**src/rtl/vjdot_accum_if.sv**
```systemverilog
// Handshake and data bundle for the vj accumulation stage: upstream
// valid/ready with the operands, and downstream valid/ready with the link acceleration.
interface vjdot_accum_if #(
    parameter int WIDTH = 32,
    parameter int CNT_W = 3
);
    logic                    valid_in;
    logic                    ready_out;
    logic signed [WIDTH-1:0] xa_in_AX, xa_in_AY, xa_in_AZ, xa_in_LX, xa_in_LY, xa_in_LZ;
    logic signed [WIDTH-1:0] vjvec_in_AX, vjvec_in_AY, vjvec_in_AZ;
    logic signed [WIDTH-1:0] vjvec_in_LX, vjvec_in_LY, vjvec_in_LZ;
    logic signed [WIDTH-1:0] qdd_in;
    logic signed [WIDTH-1:0] acc_out_AX, acc_out_AY, acc_out_AZ, acc_out_LX, acc_out_LY, acc_out_LZ;
    logic                    valid_out;
    logic                    ready_in;
    logic [CNT_W-1:0]        link_out;
    logic                    last_out;
    logic                    sat_out;

    modport slave (
        input  valid_in, xa_in_AX, xa_in_AY, xa_in_AZ, xa_in_LX, xa_in_LY, xa_in_LZ,
        input  vjvec_in_AX, vjvec_in_AY, vjvec_in_AZ, vjvec_in_LX, vjvec_in_LY, vjvec_in_LZ,
        input  qdd_in, ready_in,
        output ready_out, acc_out_AX, acc_out_AY, acc_out_AZ, acc_out_LX, acc_out_LY, acc_out_LZ,
        output valid_out, link_out, last_out, sat_out
    );

    modport master (
        output valid_in, xa_in_AX, xa_in_AY, xa_in_AZ, xa_in_LX, xa_in_LY, xa_in_LZ,
        output vjvec_in_AX, vjvec_in_AY, vjvec_in_AZ, vjvec_in_LX, vjvec_in_LY, vjvec_in_LZ,
        output qdd_in, ready_in,
        input  ready_out, acc_out_AX, acc_out_AY, acc_out_AZ, acc_out_LX, acc_out_LY, acc_out_LZ,
        input  valid_out, link_out, last_out, sat_out
    );
endinterface

```
**src/rtl/vjdot_accum.sv**
```systemverilog
// Link acceleration = parent accel + vj term, with qdd added on the joint axis (AZ),
// through a 2-stage saturating valid/ready pipeline with link tagging and a per-pass sticky saturation flag.
module vjdot_accum #(
    parameter int WIDTH        = 32,
    parameter int DECIMAL_BITS = 16,
    parameter int NUM_LINKS    = 7,
    parameter int CNT_W        = 3
) (
    input  logic          clk,
    input  logic          reset_n,
    vjdot_accum_if.slave  bus
);
    localparam logic [WIDTH-1:0] SAT_MAX   = {1'b0, {(WIDTH-1){1'b1}}};
    localparam logic [WIDTH-1:0] SAT_MIN   = {1'b1, {(WIDTH-1){1'b0}}};
    localparam logic [CNT_W-1:0] LAST_LINK = CNT_W'(NUM_LINKS - 1);

    generate
        if (NUM_LINKS < 1 || (1 << CNT_W) < NUM_LINKS || DECIMAL_BITS >= WIDTH) begin : gBadParams
            $error("vjdot_accum: invalid parameter combination");
        end
    endgenerate

    // Result MSB is the saturation flag; the sum is formed one bit wider so overflow is visible.
    function automatic logic [WIDTH:0] satAdd(input logic signed [WIDTH-1:0] a,
                                              input logic signed [WIDTH-1:0] b);
        logic [WIDTH:0] s;
        s = {a[WIDTH-1], a} + {b[WIDTH-1], b};
        if (s[WIDTH] != s[WIDTH-1]) return {1'b1, (s[WIDTH] ? SAT_MIN : SAT_MAX)};
        return {1'b0, s[WIDTH-1:0]};
    endfunction

    logic [WIDTH-1:0] xaIn [6];
    logic [WIDTH-1:0] vjIn [6];
    logic [WIDTH:0]   s1Res [6];
    logic [WIDTH:0]   azRes;
    logic             entrySat1, entrySat2;
    logic             s1Load, s2Load, inXfer;

    logic             s1Valid_q, s1Last_q, s1Sat_q;
    logic [WIDTH-1:0] s1Data_q [6];
    logic [WIDTH-1:0] s1Qdd_q;
    logic [CNT_W-1:0] s1Link_q;
    logic             s2Valid_q, s2Last_q, sat_q, sat_d;
    logic [WIDTH-1:0] acc_q [6];
    logic [CNT_W-1:0] s2Link_q;
    logic [CNT_W-1:0] linkCnt_q, linkCnt_d;

    assign xaIn[0] = bus.xa_in_AX;    assign xaIn[1] = bus.xa_in_AY;    assign xaIn[2] = bus.xa_in_AZ;
    assign xaIn[3] = bus.xa_in_LX;    assign xaIn[4] = bus.xa_in_LY;    assign xaIn[5] = bus.xa_in_LZ;
    assign vjIn[0] = bus.vjvec_in_AX; assign vjIn[1] = bus.vjvec_in_AY; assign vjIn[2] = bus.vjvec_in_AZ;
    assign vjIn[3] = bus.vjvec_in_LX; assign vjIn[4] = bus.vjvec_in_LY; assign vjIn[5] = bus.vjvec_in_LZ;

    for (genvar k = 0; k < 6; k++) begin : gStage1Sum
        assign s1Res[k] = satAdd(xaIn[k], vjIn[k]);
    end

    assign entrySat1 = s1Res[0][WIDTH] | s1Res[1][WIDTH] | s1Res[2][WIDTH]
                     | s1Res[3][WIDTH] | s1Res[4][WIDTH] | s1Res[5][WIDTH];
    assign azRes     = satAdd(s1Data_q[2], s1Qdd_q);
    assign entrySat2 = s1Sat_q | azRes[WIDTH];

    assign s2Load    = !s2Valid_q || bus.ready_in;
    assign s1Load    = !s1Valid_q || s2Load;
    assign inXfer    = bus.valid_in && s1Load;
    assign linkCnt_d = (linkCnt_q == LAST_LINK) ? '0 : linkCnt_q + 1'b1;
    // Link 0 opens a new pass, so the sticky flag restarts from that entry alone.
    assign sat_d     = (s1Link_q == '0) ? entrySat2 : (sat_q | entrySat2);

    always_ff @(posedge clk or negedge reset_n) begin
        if (!reset_n) begin
            s1Valid_q <= 1'b0;
            s1Last_q  <= 1'b0;
            s1Sat_q   <= 1'b0;
            s1Qdd_q   <= '0;
            s1Link_q  <= '0;
            linkCnt_q <= '0;
            for (int k = 0; k < 6; k++) s1Data_q[k] <= '0;
        end else begin
            if (s1Load) s1Valid_q <= bus.valid_in;
            if (inXfer) begin
                for (int k = 0; k < 6; k++) s1Data_q[k] <= s1Res[k][WIDTH-1:0];
                s1Qdd_q   <= bus.qdd_in;
                s1Link_q  <= linkCnt_q;
                s1Last_q  <= (linkCnt_q == LAST_LINK);
                s1Sat_q   <= entrySat1;
                linkCnt_q <= linkCnt_d;
            end
        end
    end

    always_ff @(posedge clk or negedge reset_n) begin
        if (!reset_n) begin
            s2Valid_q <= 1'b0;
            s2Last_q  <= 1'b0;
            s2Link_q  <= '0;
            sat_q     <= 1'b0;
            for (int k = 0; k < 6; k++) acc_q[k] <= '0;
        end else begin
            if (s2Load) s2Valid_q <= s1Valid_q;
            if (s2Load && s1Valid_q) begin
                for (int k = 0; k < 6; k++) acc_q[k] <= s1Data_q[k];
                acc_q[2] <= azRes[WIDTH-1:0];
                s2Link_q <= s1Link_q;
                s2Last_q <= s1Last_q;
                sat_q    <= sat_d;
            end
        end
    end

    assign bus.ready_out  = s1Load;
    assign bus.valid_out  = s2Valid_q;
    assign bus.link_out   = s2Link_q;
    assign bus.last_out   = s2Last_q;
    assign bus.sat_out    = sat_q;
    assign bus.acc_out_AX = acc_q[0];
    assign bus.acc_out_AY = acc_q[1];
    assign bus.acc_out_AZ = acc_q[2];
    assign bus.acc_out_LX = acc_q[3];
    assign bus.acc_out_LY = acc_q[4];
    assign bus.acc_out_LZ = acc_q[5];
endmodule
```
**src/flat_wrapper.sv**
```systemverilog
// flat-port wrapper written by rule: the top's interface ports become plain ports
module vjdot_accum_flat 
#(
    parameter int WIDTH        = 32,
    parameter int DECIMAL_BITS = 16,
    parameter int NUM_LINKS    = 7,
    parameter int CNT_W        = 3
)
  (clk, reset_n, bus_valid_in, bus_xa_in_AX, bus_xa_in_AY, bus_xa_in_AZ, bus_xa_in_LX, bus_xa_in_LY, bus_xa_in_LZ, bus_vjvec_in_AX, bus_vjvec_in_AY, bus_vjvec_in_AZ, bus_vjvec_in_LX, bus_vjvec_in_LY, bus_vjvec_in_LZ, bus_qdd_in, bus_ready_in, bus_ready_out, bus_acc_out_AX, bus_acc_out_AY, bus_acc_out_AZ, bus_acc_out_LX, bus_acc_out_LY, bus_acc_out_LZ, bus_valid_out, bus_link_out, bus_last_out, bus_sat_out);
  vjdot_accum_if #(.WIDTH(WIDTH), .CNT_W(CNT_W)) bus_i ();
  input  logic clk;
  input  logic reset_n;
  input wire logic [$bits(bus_i.valid_in)-1:0] bus_valid_in;
  input wire logic [$bits(bus_i.xa_in_AX)-1:0] bus_xa_in_AX;
  input wire logic [$bits(bus_i.xa_in_AY)-1:0] bus_xa_in_AY;
  input wire logic [$bits(bus_i.xa_in_AZ)-1:0] bus_xa_in_AZ;
  input wire logic [$bits(bus_i.xa_in_LX)-1:0] bus_xa_in_LX;
  input wire logic [$bits(bus_i.xa_in_LY)-1:0] bus_xa_in_LY;
  input wire logic [$bits(bus_i.xa_in_LZ)-1:0] bus_xa_in_LZ;
  input wire logic [$bits(bus_i.vjvec_in_AX)-1:0] bus_vjvec_in_AX;
  input wire logic [$bits(bus_i.vjvec_in_AY)-1:0] bus_vjvec_in_AY;
  input wire logic [$bits(bus_i.vjvec_in_AZ)-1:0] bus_vjvec_in_AZ;
  input wire logic [$bits(bus_i.vjvec_in_LX)-1:0] bus_vjvec_in_LX;
  input wire logic [$bits(bus_i.vjvec_in_LY)-1:0] bus_vjvec_in_LY;
  input wire logic [$bits(bus_i.vjvec_in_LZ)-1:0] bus_vjvec_in_LZ;
  input wire logic [$bits(bus_i.qdd_in)-1:0] bus_qdd_in;
  input wire logic [$bits(bus_i.ready_in)-1:0] bus_ready_in;
  output wire logic [$bits(bus_i.ready_out)-1:0] bus_ready_out;
  output wire logic [$bits(bus_i.acc_out_AX)-1:0] bus_acc_out_AX;
  output wire logic [$bits(bus_i.acc_out_AY)-1:0] bus_acc_out_AY;
  output wire logic [$bits(bus_i.acc_out_AZ)-1:0] bus_acc_out_AZ;
  output wire logic [$bits(bus_i.acc_out_LX)-1:0] bus_acc_out_LX;
  output wire logic [$bits(bus_i.acc_out_LY)-1:0] bus_acc_out_LY;
  output wire logic [$bits(bus_i.acc_out_LZ)-1:0] bus_acc_out_LZ;
  output wire logic [$bits(bus_i.valid_out)-1:0] bus_valid_out;
  output wire logic [$bits(bus_i.link_out)-1:0] bus_link_out;
  output wire logic [$bits(bus_i.last_out)-1:0] bus_last_out;
  output wire logic [$bits(bus_i.sat_out)-1:0] bus_sat_out;
  assign bus_i.valid_in = bus_valid_in;
  assign bus_i.xa_in_AX = bus_xa_in_AX;
  assign bus_i.xa_in_AY = bus_xa_in_AY;
  assign bus_i.xa_in_AZ = bus_xa_in_AZ;
  assign bus_i.xa_in_LX = bus_xa_in_LX;
  assign bus_i.xa_in_LY = bus_xa_in_LY;
  assign bus_i.xa_in_LZ = bus_xa_in_LZ;
  assign bus_i.vjvec_in_AX = bus_vjvec_in_AX;
  assign bus_i.vjvec_in_AY = bus_vjvec_in_AY;
  assign bus_i.vjvec_in_AZ = bus_vjvec_in_AZ;
  assign bus_i.vjvec_in_LX = bus_vjvec_in_LX;
  assign bus_i.vjvec_in_LY = bus_vjvec_in_LY;
  assign bus_i.vjvec_in_LZ = bus_vjvec_in_LZ;
  assign bus_i.qdd_in = bus_qdd_in;
  assign bus_i.ready_in = bus_ready_in;
  assign bus_ready_out = bus_i.ready_out;
  assign bus_acc_out_AX = bus_i.acc_out_AX;
  assign bus_acc_out_AY = bus_i.acc_out_AY;
  assign bus_acc_out_AZ = bus_i.acc_out_AZ;
  assign bus_acc_out_LX = bus_i.acc_out_LX;
  assign bus_acc_out_LY = bus_i.acc_out_LY;
  assign bus_acc_out_LZ = bus_i.acc_out_LZ;
  assign bus_valid_out = bus_i.valid_out;
  assign bus_link_out = bus_i.link_out;
  assign bus_last_out = bus_i.last_out;
  assign bus_sat_out = bus_i.sat_out;
  vjdot_accum #(.WIDTH(WIDTH), .DECIMAL_BITS(DECIMAL_BITS), .NUM_LINKS(NUM_LINKS), .CNT_W(CNT_W)) u_core (.clk(clk), .reset_n(reset_n), .bus(bus_i));
endmodule
```
**config.mk**
```make
export PLATFORM = asap7
export DESIGN_NAME = vjdot_accum_flat
export DESIGN_NICKNAME = d
export VERILOG_FILES = /design/src/rtl/vjdot_accum_if.sv /design/src/rtl/vjdot_accum.sv /design/src/flat_wrapper.sv
export SDC_FILE = /design/constraint.sdc
export NUM_CORES = 1
export LEC_CHECK = 0
export BUFFER_PORTS_ARGS = -buffer_cell BUFx2_ASAP7_75t_R
export CORE_MARGIN = 0.75
export CORE_UTILIZATION = 30
export CORNER = TC
export CTS_BUF_LIST = BUFx4_ASAP7_75t_R BUFx8_ASAP7_75t_R
export CTS_CLUSTER_SIZE = 30
export DETAILED_ROUTE_END_ITERATION = 12
export SYNTH_ARGS = -nofsm -noshare
export SYNTH_HDL_FRONTEND = slang
export SYNTH_SLANG_ARGS = --single-unit
```
**constraint.sdc**
```tcl
# times in ps, capacitances in fF
create_clock -name clk -period 650 [get_ports clk]
set_input_delay 130 -clock clk [delete_from_list [all_inputs] [get_ports clk]]
set_output_delay 130 -clock clk [all_outputs]
set_load 5 [all_outputs]
```
# --- Word-level counts from Yosys, hierarchy flattened ---
# Cells that the tools add are included.
classes:
  add_sub_neg: 8
  n_eq_ne: 8
  muxes: 30
  n_bitwise: 7
  n_reduce_logical: 7
op_table:
  columns: ["op", "n"]
  rows:
  - ["$mux W33", 14]
  - ["$add A32 B32 Y33", 7]
  - ["$mux W32", 7]
  - ["$mux W1", 8]
  - ["$ne A1 B1 Y1", 7]
  - ["$or A1 B1 Y1", 7]
  - ["$add A3 B1 Y3 const B", 1]
  - ["$eq A3 B3 Y1 const B", 1]
  - ["$logic_not A3 Y1", 1]
  - ["$mux W3", 1]
  - ["$logic_and A1 B1 Y1", 2]
  - ["$logic_not A1 Y1", 2]
  - ["$logic_or A1 B1 Y1", 2]
word_totals:
  regBits: 431
  inputBits: 420

# --- Logic depth before layout (Yosys ltp) ---
# Gate-level depths: netlist of run 1.
depth:
  depth_word: 9
  ltp_mapped: 18
  mapped_depth_nobuf: 16

# --- Worst setup path before layout of run 1 ---
# Ideal clock, no wire load.
synth_timing:
  kind: "input to register"
  startpoint: "input bus_xa_in_AX[3]"
  endpoint: "register u_core.s1Data_q[164] (netlist bit)"
  setup_time_ps: 21.5
  t_arrival_ps: 695.5
  t_required_ps: 628.5
  setup_slack_ps: -67.0
  cell_stages: 15
  n_path_buf: 1
  cell_sequence: "XOR2x2 OA211x2 AO21x1 AO221x1 AO31x2 AO211x2 AO21x1 AO21x1 AO21x1 MAJx2 FAx1 NAND2x1 AND3x1 BUFx2 AO221x1"
synth_between:
  elab_chain_cells: 4
  word_cells_on_any_way: 6
  cone_classes: "1 x add/sub; 1 x eq/ne; 4 x mux"
synth_lines:
  columns: ["item", "line_no", "rtl"]
  rows:
  - ["start: declaration", "flat_wrapper.sv:14", "input wire logic [$bits(bus_i.xa_in_AX)-1:0] bus_xa_in_AX;"]
  - ["$add A32 B32 Y33 *", "vjdot_accum.sv:27", "s = {a[WIDTH-1], a} + {b[WIDTH-1], b};"]
  - ["$mux W32 or $ne A1 B1 Y1 (tied branches)", "vjdot_accum.sv:28", "if (s[WIDTH] != s[WIDTH-1]) return {1'b1, (s[WIDTH] ? SAT_MIN : SAT_MAX)};"]
  - ["$mux W33 or $mux W1 (tied branches)", "vjdot_accum.sv:28", null]
  - ["$mux W33 *", "vjdot_accum.sv:29", "return {1'b0, s[WIDTH-1:0]};"]
  - ["end: declaration", "vjdot_accum.sv:40", "logic [WIDTH-1:0] s1Data_q [6];"]
# Every way passes the cells marked *; elsewhere a longest branch is shown, timed or not. The select of a mux whose other input is x is not followed.
# A chain may end at the register's enable or synchronous reset.

# --- Final worst setup path of run 1 ---
layout_timing:
  startpoint: "register u_core.s1Qdd_q[2]"
  endpoint: "register u_core.acc_q, in the netlist u_core.bus.acc_out_AZ[5]"
layout_between:
  elab_chain_cells: 4
  word_cells_on_any_way: 6
  cone_classes: "1 x add/sub; 1 x eq/ne; 4 x mux"
layout_lines:
  columns: ["item", "line_no", "rtl"]
  rows:
  - ["start: declaration", "vjdot_accum.sv:41", "logic [WIDTH-1:0] s1Qdd_q;"]
  - ["start signal: assignment", "vjdot_accum.sv:82", "s1Qdd_q <= bus.qdd_in;"]
  - ["$add A32 B32 Y33 *", "vjdot_accum.sv:27", null]
  - ["$mux W32 or $ne A1 B1 Y1 (tied branches)", "vjdot_accum.sv:28", null]
  - ["$mux W33 or $mux W1 (tied branches)", "vjdot_accum.sv:28", null]
  - ["$mux W33 *", "vjdot_accum.sv:29", null]
  - ["end: declaration", "vjdot_accum.sv:44", "logic [WIDTH-1:0] acc_q [6];"]
# Marks and branches as above.

==> results.yml, run 1 <==
timing:
  maxSlewHeadroom: 0.1130
  clock.fmax_mhz: 1643
  rsz0062_at_grt: "false"
  hold_ws_ps: 47.71
  setup_viol: 0
  period_needed_ps: 608.5
  slew_viol_final: 0
  tns_ps: 0
  fin_crit_sh: 0.9361
  hold_viol: 0
  finalClockSkew_ps: 7.752
  worst_slew_pin_slew_ps: 283.8
clock_network:
  cts_buffers: 56
  cts.clk_slew.worst_paths_ps: 15
  htree_levels: 2
  tritoncts: "built"
  cts.sinks: 431
  cts_buffer_depth: 3
  clk_latency_ps: 95
  clockRootBuffer: "BUFx8"
cells_and_area:
  antenna_cells: 0
  layout_common_cells: "617 x BUFx2, 437 x INVx1, 431 x DFFASRHQNx1, 431 x TIEHIx1, 313 x XOR2x2"
  final_common_cell: "BUFx2"
  fin_nets: 4898
  drive_above_1_share: 0.4909
  n_fill_cell: 7497
  synthToLayoutAreaGrowth_pct: 20.67
critical_path:
  slowest_delay_ps: 82
  crit_type: "reg2reg"
  cp-end-kind: "register"
  crit_chain: "OA211x2 -> OR5x1 -> OA211x2 -> OA21x2 -> OA211x2 -> OAI21x1 -> AO21x1 -> AO21x1 -> AOI21x1 -> FAx1 -> NAND2x1 -> NOR2x1 -> BUFx3 -> AO221x1"
  start_kind: "register"
  cp_max_fo: 30
  arrival_ps: 696
  cp.required_ps: 738
  critPathSlowestCell: "DFFASRHQNx1"
  critPathMostFrequentCell: "OA211x2"
hold_path:
  hp-class: "in2async"
synthesis:
  ys_seq_elements: 431
  yosysWarningCount: 1
  syn-cell-area_um2: 461.1
  netlist_instances: 3334
  synth_area_per_cell_um2: 0.1383
  synth_flop_cell: "DFFASRHQNx1"
  synthArstFlopShare: 1.000
  synth_cell_type_count: 45
  synth.yosys.seq_area_share: 0.3543
pwr:
  irDropWorstVdd_v: 0.002206
  p_sw_frac: 0.3633
  pwr-share-seq: 0.317
  pwr_density_cell_nw_per_um2: 6539
  p_leak_nw: 383.1
  p_int_w: 0.002316
  switchingPower_w: 0.001322
  p_clk_frac: 0.200
  p_comb_frac: 0.483
drt:
  drc: 0
  vias: 35120
  routed_wl_um: 12930
  first_iter_violations: 809
  wl_per_cell_um: 2.656
  via_per_inst: 7.213
  ant_nets: 0
  firstDrtPassIters: 5
grt:
  grt_pass1_vias: 31830
  grt_start_max_net_pins: 98
  grt_usage: 0.09099
  overflow: 0
  grt_pass1_wl_um: 18700
status:
  status: "complete, no violations"
die:
  fp-row-count: 144
  ios: 619
  die_area_um2: 1657
  coreArea_um2: 1522
  start_util: 0.3029
  die_y_um: 40.71
  die_x_um: 40.71
placed_design:
  port_buffers: 618
  dpl.hpwl_um: 10350
  globalplace.congestion: 0.6045
job:
  maxCapViolations: 0
[sequential cells by signal, summed over array words and instances (netlist names), 3 cells and up]
name,count
u_core.s1Data_q,192
u_core.bus.acc_out_AX,32
u_core.bus.acc_out_AY,32
u_core.bus.acc_out_AZ,32
u_core.bus.acc_out_LX,32
u_core.bus.acc_out_LY,32
u_core.bus.acc_out_LZ,32
u_core.s1Qdd_q,32
u_core.bus.link_out,3
u_core.linkCnt_q,3
u_core.s1Link_q,3
[layout make-up]
| type | count | area (um2) | share of cell area |
|---|---|---|---|
| clock buffers | 89 | 14.26 | 0.02563 |
| clock inverters | 13 | 0.9331 | 0.001677 |
| inverters | 437 | 19.11 | 0.03435 |
| multi-input cells | 2332 | 268.7 | 0.4829 |
| flip-flops and latches | 431 | 163.4 | 0.2936 |
| well taps | 361 | 10.53 | 0.01892 |
| tie cells | 431 | 18.85 | 0.03388 |
| repair buffers | 775 | 60.70 | 0.1091 |
[power by group through the flow]
stage | Combinational, W | Clock [W] | Sequential, W
global route | 0.00184 | 0.000769 | 0.00117
CTS | 0.00177 | 0.000739 | 0.00116
floorplan | 0.00136 | 0 | 0.00116
detailed placement | 0.00176 | 0 | 0.00117
finish | 0.00176 | 0.000727 | 0.00116
global placement | 0.00176 | 0 | 0.00117
[final timing paths]
| kind | from | endpoint | slack, ps | depth (start not counted) |
|---|---|---|---|---|
| worst min register to register | u_core.s1Last_q | u_core.s1Last_q | 58 | 1 |
| min in group clk | bus_ready_in | u_core.bus.valid_out | 51 | 2 |
| worst max-delay path | u_core.s1Qdd_q[2] | u_core.bus.acc_out_AZ[5] | 42 | 14 |
| max in group asynchronous | reset_n | u_core.bus.acc_out_AX[15] | 429 | 2 |
| worst min-delay path | reset_n | u_core.s1Data_q[0] | 48 | 1 |
| worst max register to register | u_core.s1Qdd_q[2] | u_core.bus.acc_out_AZ[5] | 42 | 14 |
[synthesized netlist by cell type (64+ instances only)]
cell	instances	area, um2
AO21x1	244	21.35
XOR2x2	313	50.20
MAJx2	206	27.03
INVx1	437	19.11
XNOR2x2	89	14.27
OR3x1	160	14.00
AND2x2	304	26.59
DFFASRHQNx1	431	163.4
NAND2x1	124	10.85
NOR2x1	64	5.599
OR2x2	66	5.774
AND3x1	91	7.961
BUFx2	128	9.331
AO221x1	161	23.47
OA21x2	266	27.15
[repair_timing]
item | 4_1_cts | 5_1_grt
setup buffers | 0 | 1
resized for setup | 0 | 0
setup endpoints to repair | 0 | 19
hold buffers | 0 | 0
[per-layer routing]
metal / up-vias / track usage / routed length, um
M3: 1906 / 0.1780 / 5979
M1: 13140 / - / -
M5: 8 / 0.03217 / 749
M4: 481 / 0.03725 / 1447
M2: 19590 / 0.1992 / 4744
M7: - / 0 / 4
M6: 2 / 0.0003386 / 5
[cells by family after synthesis]
family                   synth area share
AO/OA/AOI/OAI                      0.2129
AND/OR/NAND/NOR                    0.1645
buffers and inverters             0.06321
flip-flops                         0.3543
XOR/XNOR                           0.1402
adder cells (fa/ha/maj)           0.06482
other                          0.00009486
[worst max-delay path: cells and delay by family (launching register included)]
family | cells | cell delay [ps]
AOI/OAI and AO/OA | 9 | 298
and+or+nand+nor | 3 | 105
DFF | 1 | 82
adders and majority gates | 1 | 60
buffers and inverters | 1 | 41
[metrics by stage]
step           worst slack (ps)    util  power (W)  instances  cell area (um2)
6_report                  41.54  0.3656   0.003639       4869            556.4
5_1_grt                   26.65  0.3656   0.003774       4869            556.4
4_1_cts                   9.313  0.3652   0.003661       4867            555.9
3_5_place_dp             -95.37  0.3552   0.002932       4765            540.7
3_3_place_gp             -89.39  0.3552   0.002924       4765            540.7
2_1_floorplan            -44.78       -   0.002513       3764            480.2
No activity file was read; power rests on OpenSTA's default activity.
==> run 2: changes to the inputs <==
--- a/config.mk
+++ b/config.mk
@@ -6,12 +6,15 @@
 export NUM_CORES = 1
 export LEC_CHECK = 0
 export BUFFER_PORTS_ARGS = -buffer_cell BUFx2_ASAP7_75t_R
+export CELL_PAD_IN_SITES_DETAIL_PLACEMENT = 0
+export CELL_PAD_IN_SITES_GLOBAL_PLACEMENT = 1
 export CORE_MARGIN = 0.75
 export CORE_UTILIZATION = 30
 export CORNER = TC
-export CTS_BUF_LIST = BUFx4_ASAP7_75t_R BUFx8_ASAP7_75t_R
 export CTS_CLUSTER_SIZE = 30
 export DETAILED_ROUTE_END_ITERATION = 12
+export PLACE_DENSITY_LB_ADDON = 0.1
+export SKIP_CTS_REPAIR_TIMING = 1
 export SYNTH_ARGS = -nofsm -noshare
 export SYNTH_HDL_FRONTEND = slang
 export SYNTH_SLANG_ARGS = --single-unit
==> results.yml, run 2 (synthesized netlist as in run 1, its figures left out) <==
clock_network:
  tritoncts: "built"
  cts_buffer_depth: 3
  cts_buffers: 29
  cts.sinks: 431
  cts.clk_slew.worst_paths_ps: 18
  clockRootBuffer: "BUFx8"
  clk_latency_ps: 104
  htree_levels: 1
placed_design:
  dpl_cell_area_um2: 538.0
  port_buffers: 618
  globalplace.congestion: 0.5810
  dpl.hpwl_um: 10550
  post-place-ws_ps: -61.61
pwr:
  p_int_w: 0.002258
  irDropWorstVdd_v: 0.002632
  p_leak_nw: 377.9
  switchingPower_w: 0.001332
  pwr-share-seq: 0.322
  p_comb_frac: 0.488
  pwr_density_cell_nw_per_um2: 6526
  p_clk_frac: 0.190
  p_sw_frac: 0.3710
timing:
  period_needed_ps: 618.5
  maxSlewHeadroom: 0.1055
  fin_crit_sh: 0.9515
  finalClockSkew_ps: 10.48
  hold_viol: 0
  slew_viol_final: 0
  worst_slew_pin_slew_ps: 286.2
  setup_slack_ps: 31.53
  setup_viol: 0
  hold_ws_ps: 21.87
  clock.fmax_mhz: 1617
  rsz0062_at_grt: "false"
grt:
  overflow: 0
  grt_start_max_net_pins: 172
  grt_pass1_wl_um: 19360
  grt_usage: 0.09477
  grt_pass1_vias: 31250
critical_path:
  crit_type: "in2reg"
  start_kind: "input port"
  cp-end-kind: "register"
  cp.required_ps: 739
  cp_max_fo: 13
  arrival_ps: 707
cells_and_area:
  ff_latch_area_um2: 163.4
  fin_area_um2: 550.3
  n_fill_cell: 7884
  final_common_cell: "BUFx2"
  fin_nets: 4836
  largest_reg_flops: 192
  drive_above_1_share: 0.4812
  layout_common_cells: "621 x BUFx2, 437 x INVx1, 431 x DFFASRHQNx1, 431 x TIEHIx1, 313 x XOR2x2"
  antenna_cells: 0
  top_register: "u_core.s1Data_q"
  synthToLayoutAreaGrowth_pct: 19.35
  multi_input_area_um2: 268.7
drt:
  vias: 34710
  via_per_inst: 7.254
  wl_per_cell_um: 2.810
  drc: 0
  routed_wl_um: 13450
  ant_nets: 0
  first_iter_violations: 685
  firstDrtPassIters: 4
hold_path:
  hp-class: "in2async"
die:
  ios: 619
  fp-row-count: 144
  start_util: 0.3029
  die_area_um2: 1657
  die_x_um: 40.71
  coreArea_um2: 1522
  die_y_um: 40.71
status:
  status: "complete, no violations"
job:
  maxCapViolations: 0
-- run 2: cell types whose count changed in the layout (fill, tap and decap cells not counted) --
cell,previous run,this run
INVx6,1,3
INVx3,3,2
BUFx24,1,0
INVx4,1,2
INVx2,7,0
BUFx6f,19,21
BUFx2,617,621
BUFx8,72,8
BUFx10,3,10
BUFx4,18,0
BUFx16f,0,26
CKINVDCx8,0,1
BUFx3,134,98
-- run 2: metrics by stage --
step	instances	setup TNS, ps	util	power, W
after floorplan	3764	-777.8	-	0.002513
after global placement	4732	-2462	0.3534	0.002942
after detailed placement	4732	-3024	0.3534	0.002941
after CTS	4785	0	0.3616	0.003626
after global routing	4785	0	0.3616	0.003731
final	4785	0	0.3616	0.003591
-- run 2: final cells by class --
cell class	instances	share of cell area
tie cells	431	0.03426
well taps	361	0.01913
flip-flops and latches	431	0.2969
multi-input cells	2332	0.4882
clock buffers	44	0.02051
inverters	437	0.03473
clock inverters	9	0.001987
repair buffers	740	0.1043
-- run 2: worst paths after layout --
| path | endpoint | depth (start not counted) | slack, ps | startpoint |
|---|---|---|---|---|
| setup reg to reg | u_core.bus.acc_out_AZ[4] | 14 | 34 | u_core.s1Data_q[100] |
| hold reg to reg | u_core.s1Data_q[161] | 1 | 59 | u_core.s1Data_q[161] |
| min in group clk | u_core.bus.valid_out | 2 | 44 | bus_ready_in |
| max in group asynchronous | u_core.bus.acc_out_AZ[6] | 2 | 460 | reset_n |
| hold / removal | u_core.bus.acc_out_LX[14] | 1 | 22 | reset_n |
| setup / recovery | u_core.s1Data_q[135] | 17 | 32 | bus_xa_in_AY[3] |
-- run 2: critical path, cell delays in order --
cell and delay [ps]:
BUFx2 21, XOR2x2 36, OA211x2 27, AO21x1 22, AO221x1 41, AO31x2 29
AO21x1 26, AOI21x1 16, OA21x2 27, OA21x2 26, MAJx2 30, FAx1 107
NAND2x1 42, NOR2x1 27, BUFx6f 38, BUFx6f 25, AO221x1 32
-- run 2: power groups by stage --
stage / logic, W / clock network, W / registers, W
finish: 0.00175 / 0.000683 / 0.00116
global route: 0.00184 / 0.000719 / 0.00117
CTS: 0.00177 / 0.000696 / 0.00116
detailed placement: 0.00177 / 0 / 0.00117
global placement: 0.00177 / 0 / 0.00117
floorplan: 0.00136 / 0 / 0.00116
-- run 2: routing by layer --
metal / share of wire / vias up / track usage / wire [um]
M1: - / 12990 / - / -
M2: 0.43 / 19850 / 0.2286 / 5738
M3: 0.44 / 1466 / 0.1774 / 5943
M4: 0.084 / 400 / 0.03416 / 1134
M5: 0.047 / 0 / 0.02591 / 631
M6: 0 / 0 / 0 / 0
M7: 0 / - / 0 / 0
==> run 3: changes to the inputs <==
--- a/config.mk
+++ b/config.mk
@@ -9,7 +9,7 @@
 export CELL_PAD_IN_SITES_DETAIL_PLACEMENT = 0
 export CELL_PAD_IN_SITES_GLOBAL_PLACEMENT = 1
 export CORE_MARGIN = 0.75
-export CORE_UTILIZATION = 30
+export CORE_UTILIZATION = 35
 export CORNER = TC
 export CTS_CLUSTER_SIZE = 30
 export DETAILED_ROUTE_END_ITERATION = 12
==> results.yml, run 3 (synthesized netlist as in run 1, its figures left out) <==
timing:
  maxSlewHeadroom: 0.03187
  tns_ps: 0
  slew_viol_final: 0
  fin_crit_sh: 0.9283
  rsz0062_at_grt: "false"
  worst_slew_pin_slew_ps: 309.8
  clock.fmax_mhz: 1657
  finalClockSkew_ps: 11.78
  setup_viol: 0
  hold_viol: 0
  period_needed_ps: 603.4
clock_network:
  clk_latency_ps: 107
  tritoncts: "built"
  cts_buffers: 29
  cts.sinks: 431
  clockRootBuffer: "BUFx8"
  htree_levels: 1
  cts_buffer_depth: 3
  cts.clk_slew.worst_paths_ps: 17
cells_and_area:
  final_common_cell: "BUFx2"
  synthToLayoutAreaGrowth_pct: 18.77
  layout_common_cells: "617 x BUFx2, 437 x INVx1, 431 x DFFASRHQNx1, 431 x TIEHIx1, 313 x XOR2x2"
  largest_reg_flops: 192
  final_util: 0.4171
  antenna_cells: 0
  top_register: "u_core.s1Data_q"
  fin_nets: 4816
  drive_above_1_share: 0.4789
drt:
  vias: 34200
  routed_wl_um: 12440
  drc: 0
  ant_nets: 0
  first_iter_violations: 636
  via_per_inst: 7.215
  firstDrtPassIters: 4
  wl_per_cell_um: 2.624
critical_path:
  r2r_slack_ps: 47
  crit_type: "reg2reg"
  cp_max_fo: 30
  cp-end-kind: "register"
  r2r_end: "u_core.bus.acc_out_AZ[4]"
  cp.required_ps: 746
  start_kind: "register"
  r2r_start: "u_core.s1Qdd_q[2]"
  worst_r2r_path_depth: 14
  arrival_ps: 699
placed_design:
  globalplace.congestion: 0.5743
  dpl.hpwl_um: 9803
  port_buffers: 618
grt:
  grt_usage: 0.1018
  overflow: 0
  grt_start_max_net_pins: 123
  grt_pass1_wl_um: 18290
  grt_pass1_vias: 31180
die:
  ios: 619
  die_area_um2: 1429
  die_y_um: 37.80
  die_x_um: 37.80
  start_util: 0.3512
  coreArea_um2: 1313
  fp-row-count: 134
hold_path:
  hp-class: "in2async"
pwr:
  p_leak_nw: 373.4
  irDropWorstVdd_v: 0.003046
  pwr_density_cell_nw_per_um2: 6490
job:
  maxCapViolations: 0
status:
  status: "complete, no violations"
run 3: routing by layer:
metal,GRT usage,vias up,routed length (um)
M6,0,2,0
M7,0,-,0
M5,0.03424,4,693
M2,0.2350,19270,4958
M4,0.03039,457,1000
M1,-,12950,-
M3,0.2004,1517,5783
run 3: cell type report:
class                   count  area (um2)
tie cells                 431       18.85
clock inverters            20       3.135
clock buffers              33       9.623
multi-input cells        2332       268.7
repair buffers            720       55.07
inverters                 437       19.11
well taps                 336       9.798
fillers                  7038       765.2
flip-flops and latches    431       163.4
run 3: worst max-delay path by stage:
stage / end / start / slack (ps)
4_1_cts: u_core.bus.acc_out_AZ[27] / u_core.s1Qdd_q[2] / 52
6_report: u_core.bus.acc_out_AZ[4] / u_core.s1Qdd_q[2] / 47
3_5_place_dp: u_core.s1Data_q[186] / bus_xa_in_AX[3] / -17
2_1_floorplan: u_core.s1Data_q[167] / bus_xa_in_AX[3] / -45
5_1_grt: u_core.bus.acc_out_AZ[1] / u_core.s1Qdd_q[2] / 26
3_3_place_gp: u_core.s1Data_q[186] / bus_xa_in_AX[3] / -11
run 3: metrics by stage:
stage | hold WS [ps] | cells | instance area [um2] | setup slack (ps) | power (W)
final | 36.09 | 4740 | 547.7 | 46.61 | 0.003554
after detailed placement | 59.25 | 4687 | 534.9 | -17.46 | 0.002921
after floorplan | 54.37 | 3764 | 480.2 | -44.78 | 0.002513
after global placement | 58.71 | 4687 | 534.9 | -11.28 | 0.002919
after global routing | 30.15 | 4740 | 547.7 | 26.22 | 0.003691
after CTS | 31.50 | 4740 | 547.7 | 51.99 | 0.003584
run 3: worst max-delay path, cell delays in order, from the launching register on:
cell and delay, ps:
DFFASRHQNx1 86, OA211x2 50, OR5x1 56, OA211x2 42, OA21x2 30, OA211x2 42, OAI21x1 22, AO21x1 27
AO21x1 29, AOI21x1 20, FAx1 60, NAND2x1 25, NOR2x1 16, BUFx6f 33, AO221x1 40
run 3: report_power, final:
part / internal (W) / leakage (nW) / switching, W
clock: 0.000333 / 17.8 / 0.000331
sequential: 0.00105 / 78.5 / 0.000109
combinational: 0.000839 / 277 / 0.000896
